<file path="config.mk">
export PLATFORM = ihp-sg13g2
export DESIGN_NAME = hood_mode_ctrl_flat
export DESIGN_NICKNAME = d
export VERILOG_FILES = /design/src/rtl/hood_pkg.sv /design/src/rtl/hood_mode_ctrl_if.sv /design/src/rtl/hood_mode_ctrl_sec_countdown.sv /design/src/rtl/hood_mode_ctrl.sv /design/src/flat_wrapper.sv
export SDC_FILE = /design/constraint.sdc
export NUM_CORES = 1
export LEC_CHECK = 0
export BUFFER_PORTS_ARGS = -buffer_cell sg13g2_buf_2
export CORE_MARGIN = 24
export CORE_UTILIZATION = 35
export DETAILED_ROUTE_END_ITERATION = 8
export GPL_ROUTABILITY_DRIVEN = 0
export SETUP_SLACK_MARGIN = 0.02
export SYNTH_ARGS = -nofsm -noshare
export SYNTH_HDL_FRONTEND = slang
export SYNTH_SLANG_ARGS = --single-unit
export TNS_END_PERCENT = 1
</file>
<file path="constraint.sdc">
create_clock -name clk -period 2.1 [get_ports clk]
set_input_delay 0 -clock clk [delete_from_list [all_inputs] [get_ports clk]]
set_output_delay 0 -clock clk [all_outputs]
set_load 0.1 [all_outputs]
</file>
<file path="src/rtl/hood_pkg.sv">
// Shared constants for the range-hood mode controller: state encoding,
// fan levels, default second counts and small state helpers.
package hood_pkg;

   typedef enum logic [2:0] {
      ST_OFF       = 3'd0,
      ST_STANDBY   = 3'd1,
      ST_L1        = 3'd2,
      ST_L2        = 3'd3,
      ST_L3        = 3'd4,
      ST_EXIT_WAIT = 3'd5,
      ST_CLEAN     = 3'd6
   } state_t;

   localparam logic [1:0] FAN_OFF = 2'd0;
   localparam logic [1:0] FAN_L1  = 2'd1;
   localparam logic [1:0] FAN_L2  = 2'd2;
   localparam logic [1:0] FAN_L3  = 2'd3;

   localparam int DEF_TICKS_PER_SEC = 100;
   localparam int DEF_HURRICANE_SEC = 60;
   localparam int DEF_CLEAN_SEC     = 180;

   function automatic logic [1:0] fan_of(state_t s);
      case (s)
         ST_L1:                fan_of = FAN_L1;
         ST_L2:                fan_of = FAN_L2;
         ST_L3, ST_EXIT_WAIT:  fan_of = FAN_L3;
         default:              fan_of = FAN_OFF;
      endcase
   endfunction

   function automatic logic is_timed(state_t s);
      is_timed = (s == ST_L3) || (s == ST_EXIT_WAIT) || (s == ST_CLEAN);
   endfunction

endpackage

</file>
<file path="src/rtl/hood_mode_ctrl_if.sv">
// Front-end pulses/levels into the hood controller and its status outputs.
interface hood_mode_ctrl_if;
   logic       tick_100hz;
   logic       power_on;
   logic       req_l1;
   logic       req_l2;
   logic       req_l3;
   logic       req_clean;
   logic       req_stop;
   logic [1:0] fan_level;
   logic [2:0] mode_state;
   logic [7:0] remain_sec;
   logic       hurricane_used;
   logic       clean_active;
   logic       clean_done;

   modport master (
      output tick_100hz, power_on, req_l1, req_l2, req_l3, req_clean, req_stop,
      input  fan_level, mode_state, remain_sec, hurricane_used, clean_active, clean_done
   );

   modport slave (
      input  tick_100hz, power_on, req_l1, req_l2, req_l3, req_clean, req_stop,
      output fan_level, mode_state, remain_sec, hurricane_used, clean_active, clean_done
   );
endinterface

</file>
<file path="src/rtl/hood_mode_ctrl_sec_countdown.sv">
// Seconds countdown: sub-second tick counter, remain_sec load/decrement and
// a combinational expiry flag for the wrap that takes remain_sec from 1 to 0.
module sec_countdown #(
   parameter int TICKS_PER_SEC = 100
) (
   input  logic       clk,
   input  logic       reset,
   input  logic       tick,
   input  logic       idle,
   input  logic       load,
   input  logic [7:0] load_val,
   output logic [7:0] remain,
   output logic       expire
);

   localparam int SW = (TICKS_PER_SEC > 1) ? $clog2(TICKS_PER_SEC) : 1;
   localparam logic [SW-1:0] SUB_LAST = SW'(TICKS_PER_SEC - 1);

   logic [SW-1:0] sub;
   logic          wrap;

   assign wrap   = tick && (sub == SUB_LAST);
   assign expire = wrap && (remain == 8'd1);

   always_ff @(posedge clk or negedge reset) begin
      if (!reset) begin
         sub    <= '0;
         remain <= 8'd0;
      end else if (idle) begin
         sub    <= '0;
         remain <= 8'd0;
      end else if (load) begin
         sub    <= '0;
         remain <= load_val;
      end else if (wrap) begin
         sub <= '0;
         if (remain != 8'd0)
            remain <= remain - 8'd1;
      end else if (tick) begin
         sub <= sub + SW'(1);
      end
   end

endmodule

</file>
<file path="src/rtl/hood_mode_ctrl.sv">
// Range-hood fan mode controller. Self-clean mode is built in only when
// HOOD_SELF_CLEAN_EN is defined; otherwise req_clean is ignored.
//
// state        | meaning
// OFF          | power_on low, everything idle
// STANDBY      | powered, fan off
// L1 / L2      | manual fan speed 1 / 2
// L3           | hurricane speed, timed, once per power cycle
// EXIT_WAIT    | speed 3 run-down after stop from L3, timed
// CLEAN        | self-clean, fan off, timed
module hood_mode_ctrl
   import hood_pkg::*;
#(
   parameter int TICKS_PER_SEC = DEF_TICKS_PER_SEC,
   parameter int HURRICANE_SEC = DEF_HURRICANE_SEC,
   parameter int CLEAN_SEC     = DEF_CLEAN_SEC
) (
   input logic            clk,
   input logic            reset,
   hood_mode_ctrl_if.slave bus
);

   state_t     state;
   state_t     nxt;
   logic [1:0] fan_level;
   logic       hurricane_used;
   logic       expire;
   logic       load;
   logic       idle;
   logic [7:0] load_val;
   logic [7:0] remain;

   // Exactly one request wins per clk; a losing or ignored request has no effect.
   always_comb begin
      nxt = state;
      if (!bus.power_on) begin
         nxt = ST_OFF;
      end else begin
         case (state)
            ST_OFF:
               nxt = ST_STANDBY;
            ST_STANDBY: begin
               if (bus.req_stop)
                  nxt = ST_STANDBY;
               else if (bus.req_l3)
                  nxt = hurricane_used ? ST_STANDBY : ST_L3;
               else if (bus.req_l2)
                  nxt = ST_L2;
               else if (bus.req_l1)
                  nxt = ST_L1;
`ifdef HOOD_SELF_CLEAN_EN
               else if (bus.req_clean)
                  nxt = ST_CLEAN;
`endif
            end
            ST_L1, ST_L2: begin
               if (bus.req_stop)
                  nxt = ST_STANDBY;
               else if (bus.req_l3)
                  nxt = state;
               else if (bus.req_l2)
                  nxt = ST_L2;
               else if (bus.req_l1)
                  nxt = ST_L1;
            end
            ST_L3: begin
               if (bus.req_stop)
                  nxt = ST_EXIT_WAIT;
               else if (expire)
                  nxt = ST_L2;
            end
            ST_EXIT_WAIT, ST_CLEAN: begin
               if (expire)
                  nxt = ST_STANDBY;
            end
            default:
               nxt = ST_OFF;
         endcase
      end
   end

   always_comb begin
      load_val = 8'd0;
      case (nxt)
         ST_L3, ST_EXIT_WAIT: load_val = 8'(HURRICANE_SEC);
         ST_CLEAN:            load_val = 8'(CLEAN_SEC);
         default:             load_val = 8'd0;
      endcase
   end

   // Any change into a timed state (including L3 -> EXIT_WAIT) restarts the countdown.
   assign load = is_timed(nxt) && (nxt != state);
   assign idle = !is_timed(nxt);

   sec_countdown #(
      .TICKS_PER_SEC (TICKS_PER_SEC)
   ) u_sec_countdown (
      .clk      (clk),
      .reset    (reset),
      .tick     (bus.tick_100hz),
      .idle     (idle),
      .load     (load),
      .load_val (load_val),
      .remain   (remain),
      .expire   (expire)
   );

   always_ff @(posedge clk or negedge reset) begin
      if (!reset) begin
         state          <= ST_OFF;
         fan_level      <= FAN_OFF;
         hurricane_used <= 1'b0;
      end else begin
         state     <= nxt;
         fan_level <= fan_of(nxt);
         if (!bus.power_on)
            hurricane_used <= 1'b0;
         else if (nxt == ST_L3)
            hurricane_used <= 1'b1;
      end
   end

`ifdef HOOD_SELF_CLEAN_EN
   logic clean_active;
   logic clean_done;

   always_ff @(posedge clk or negedge reset) begin
      if (!reset) begin
         clean_active <= 1'b0;
         clean_done   <= 1'b0;
      end else begin
         clean_active <= (nxt == ST_CLEAN);
         clean_done   <= (state == ST_CLEAN) && (nxt == ST_STANDBY);
      end
   end

   assign bus.clean_active = clean_active;
   assign bus.clean_done   = clean_done;
`else
   logic unused_req_clean;
   assign unused_req_clean = bus.req_clean;
   assign bus.clean_active = 1'b0;
   assign bus.clean_done   = 1'b0;
`endif

   assign bus.fan_level      = fan_level;
   assign bus.mode_state     = state;
   assign bus.remain_sec     = remain;
   assign bus.hurricane_used = hurricane_used;

endmodule

</file>
<file path="src/flat_wrapper.sv">
// flat-port wrapper written by rule: the top's interface ports become plain ports
module hood_mode_ctrl_flat import hood_pkg::*;
#(
   parameter int TICKS_PER_SEC = DEF_TICKS_PER_SEC,
   parameter int HURRICANE_SEC = DEF_HURRICANE_SEC,
   parameter int CLEAN_SEC     = DEF_CLEAN_SEC
)
  (clk, reset, bus_tick_100hz, bus_power_on, bus_req_l1, bus_req_l2, bus_req_l3, bus_req_clean, bus_req_stop, bus_fan_level, bus_mode_state, bus_remain_sec, bus_hurricane_used, bus_clean_active, bus_clean_done);
  hood_mode_ctrl_if bus_i ();
  input logic clk;
  input logic reset;
  input wire logic [$bits(bus_i.tick_100hz)-1:0] bus_tick_100hz;
  input wire logic [$bits(bus_i.power_on)-1:0] bus_power_on;
  input wire logic [$bits(bus_i.req_l1)-1:0] bus_req_l1;
  input wire logic [$bits(bus_i.req_l2)-1:0] bus_req_l2;
  input wire logic [$bits(bus_i.req_l3)-1:0] bus_req_l3;
  input wire logic [$bits(bus_i.req_clean)-1:0] bus_req_clean;
  input wire logic [$bits(bus_i.req_stop)-1:0] bus_req_stop;
  output wire logic [$bits(bus_i.fan_level)-1:0] bus_fan_level;
  output wire logic [$bits(bus_i.mode_state)-1:0] bus_mode_state;
  output wire logic [$bits(bus_i.remain_sec)-1:0] bus_remain_sec;
  output wire logic [$bits(bus_i.hurricane_used)-1:0] bus_hurricane_used;
  output wire logic [$bits(bus_i.clean_active)-1:0] bus_clean_active;
  output wire logic [$bits(bus_i.clean_done)-1:0] bus_clean_done;
  assign bus_i.tick_100hz = bus_tick_100hz;
  assign bus_i.power_on = bus_power_on;
  assign bus_i.req_l1 = bus_req_l1;
  assign bus_i.req_l2 = bus_req_l2;
  assign bus_i.req_l3 = bus_req_l3;
  assign bus_i.req_clean = bus_req_clean;
  assign bus_i.req_stop = bus_req_stop;
  assign bus_fan_level = bus_i.fan_level;
  assign bus_mode_state = bus_i.mode_state;
  assign bus_remain_sec = bus_i.remain_sec;
  assign bus_hurricane_used = bus_i.hurricane_used;
  assign bus_clean_active = bus_i.clean_active;
  assign bus_clean_done = bus_i.clean_done;
  hood_mode_ctrl #(.TICKS_PER_SEC(TICKS_PER_SEC), .HURRICANE_SEC(HURRICANE_SEC), .CLEAN_SEC(CLEAN_SEC)) u_core (.clk(clk), .reset(reset), .bus(bus_i));
endmodule
</file>
==> flow_metrics.py <==
metrics = {
    "die": {
        "die_x_um": 134,
        "start_util_pct": 36.4,
        "rows": 22,
        "dieArea_mm2": 0.0181,
        "nWellTaps": 0,
        "core_area_mm2": 0.00719,
        "boundaryPins": 25,
        "die_y_um": 134,
    },
    "synthesis": {
        "syn_inst": 181,
        "synth_area_mm2": 0.00262,
        "ys.flop_type": "dfrbpq_1",
        "synth_cell_types": 30,
        "post_synth.cell_area_avg_um2": 14.5,
        "yosysSeqAreaShare_pct": 39.3,
        "ys_ff_latch": 21,
        "yosys_warnings": 1,
    },
    "timing": {
        "tightest_slew_ps": 365,
        "skew_ps": 6.32,
        "fanout_violations": 0,
        "relSlewSlack_pct": 85.4,
        "tns_ps": 0,
        "fmax_ghz": 0.604,
        "rsz0062_at_grt": "no",
        "setup_violations": 0,
        "hold_violations": 0,
        "drv_slew": 0,
        "finalCriticalPeriod_ps": 1660,
        "period_share_pct": 78.8,
    },
    "critical_path": {
        "critical_path_arrival_ps": 1710,
        "cp-startpoint": "u_core.u_sec_countdown.sub[0]",
        "reg2reg_from": "u_core.u_sec_countdown.sub[0]",
        "cp_max_fo": 8,
        "critical_path.startpoint_type": "flop",
        "r2r-end": "u_core.u_sec_countdown.sub[5]",
        "reg2reg_depth": 7,
        "cp.required_ps": 2160,
        "r2r_slack_ps": 440,
        "end_kind": "flop",
        "worstSetupPathType": "flop to flop",
    },
    "global_routing": {
        "grt_max_degree": 9,
        "grtUsageTotal_pct": 4.04,
        "grtUsagemetal4_pct": 0,
        "top_usage_layer": "Metal2",
        "grt_use_metal2_pct": 9.57,
        "grt_pass1_vias": 1435,
        "antenna_found_initial": 0,
        "grt_pass1_wl_um": 8310,
        "globalRoute.totalOverflow": 0,
        "metal3_usage_pct": 6.86,
    },
    "drt": {
        "vias_per_cell": 6.39,
        "wl_um": 5010,
        "dr.pass1.iters": 4,
        "drt_iter0_drc": 98,
        "num_vias": 1367,
        "wire_per_inst_um": 23.4,
        "post-route-drc-count": 0,
        "ant_nets": 0,
    },
    "cts": {
        "post_cts_resized": 0,
        "postCtsSetupRepairBufs": 0,
        "root_buffer": "buf_4",
        "cts_hold_buf": 0,
        "clk_latency_ps": 190,
        "h-tree-depth": 2,
        "cts_tree": "done",
        "clockBufferDepth": 2,
        "cts.sinks": 21,
        "clk_pin_slew_ps": 50,
        "numCtsBuffers": 5,
    },
    "finish": {
        "syn_to_final_growth_pct": 11.2,
        "finish.utilization_pct": 40.5,
        "layout_common_cells": "21 x a21oi_1, 21 x buf_2, 21 x dfrbpq_1, 18 x inv_1, 15 x nand3_1",
        "num_antenna_cells": 0,
        "nNetsFinal": 222,
        "layout-drive-gt1-share_pct": 13.6,
    },
    "placed_design": {
        "dp.final_hpwl_um": 4000,
        "port_buffers": 21,
    },
    "status": {
        "status": "finished clean",
    },
    "hold_path": {
        "hold_class": "input pin to flop",
        "min_path_cells": 3,
        "holdPathEnd": "u_core.u_sec_countdown.sub[0]",
        "min_from": "bus_tick_100hz",
    },
    "pwr": {
        "p_leak_nw": 275,
        "vdd_drop_max_v": 0.00243,
        "power_density_mw_per_mm2": 347,
    },
    "run": {
        "maxCapViolCount": 0,
    },
}
[synth_stat cells (all sizes together) (4+ instances only)]
master / instances / area, um2
nand3: 15 / 136
nor4: 7 / 109
a21oi: 21 / 191
a22oi: 4 / 43.4
a21o: 5 / 63.5
nor2: 9 / 65.3
mux2: 5 / 90.7
nand2: 12 / 87.1
dfrbpq: 21 / 1030
nand2b: 6 / 54.4
and2: 6 / 54.4
buf: 10 / 87.1
xor2: 4 / 58.1
inv: 15 / 81.6
a221oi: 8 / 116
o21ai: 13 / 118
[sequential cells by signal, summed over array words and instances (netlist names)]
signal                         cells
u_core.bus.fan_level               2
u_core.bus.hurricane_used          1
u_core.bus.mode_state              3
u_core.u_sec_countdown.remain      8
u_core.u_sec_countdown.sub         7
[worst max-delay path, stage by stage (launching register included)]
cell and delay [ps]:
dfrbpq_1 230, nand3_1 190, or4_1 300, nor4_2 230
and2_1 140, or4_1 130, buf_1 180, a221oi_1 120
[final cells by class]
cell class	count	area, um2
inverter	15	81.6
clock inverter	3	16.3
fill	471	4270
sequential	21	1030
timing repair buffer	34	285
clock buffer	5	72.6
multi-input combinational	134	1410
tie	2	14.5
[per-layer routing]
metal   up-vias  wire length (um)
Metal2      617              2530
Metal4        0                91
Metal3       23              2390
Metal1      727                 -
Metal5        -                 0
[worst max-delay path by stage]
stage	to	depth (start not counted)	slack (ps)
after floorplan	u_core.u_sec_countdown.remain[7]	8	390
after global placement	u_core.u_sec_countdown.sub[6]	6	430
after detailed placement	u_core.u_sec_countdown.sub[5]	8	440
after CTS	u_core.u_sec_countdown.sub[5]	8	430
after global routing	u_core.u_sec_countdown.sub[5]	8	240
final	u_core.u_sec_countdown.sub[5]	7	440
[power breakdown]
part	switching [W]	internal, W
Sequential	0.0000178	0.000574
Clock	0.0000889	0.0000919
Combinational	0.000176	0.0000616
[cell families after synthesis]
logic type / after synthesis / share of synthesized area (%)
xor gates and xnor gates: 6 / 3.33
DFF: 21 / 39.3
other: 1 / 0.277
and+or+nand+nor: 72 / 26.8
muxes: 5 / 3.47
buffers and inverters: 25 / 6.45
AOI/OAI and AO/OA: 51 / 20.3
[stage by stage]
step           std cells  cell area (um2)  hold WS [ps]  setup slack [ps]  total power (W)
2_1_floorplan        182             2620          86.5               390         0.000780
3_3_place_gp         206             2820           229               433         0.000837
3_5_place_dp         206             2820           231               436         0.000837
4_1_cts              214             2910          25.9               428          0.00102
5_1_grt              214             2910          29.4               240          0.00106
6_report             214             2910          36.0               445          0.00101
No activity file was read; power rests on OpenSTA's default activity.
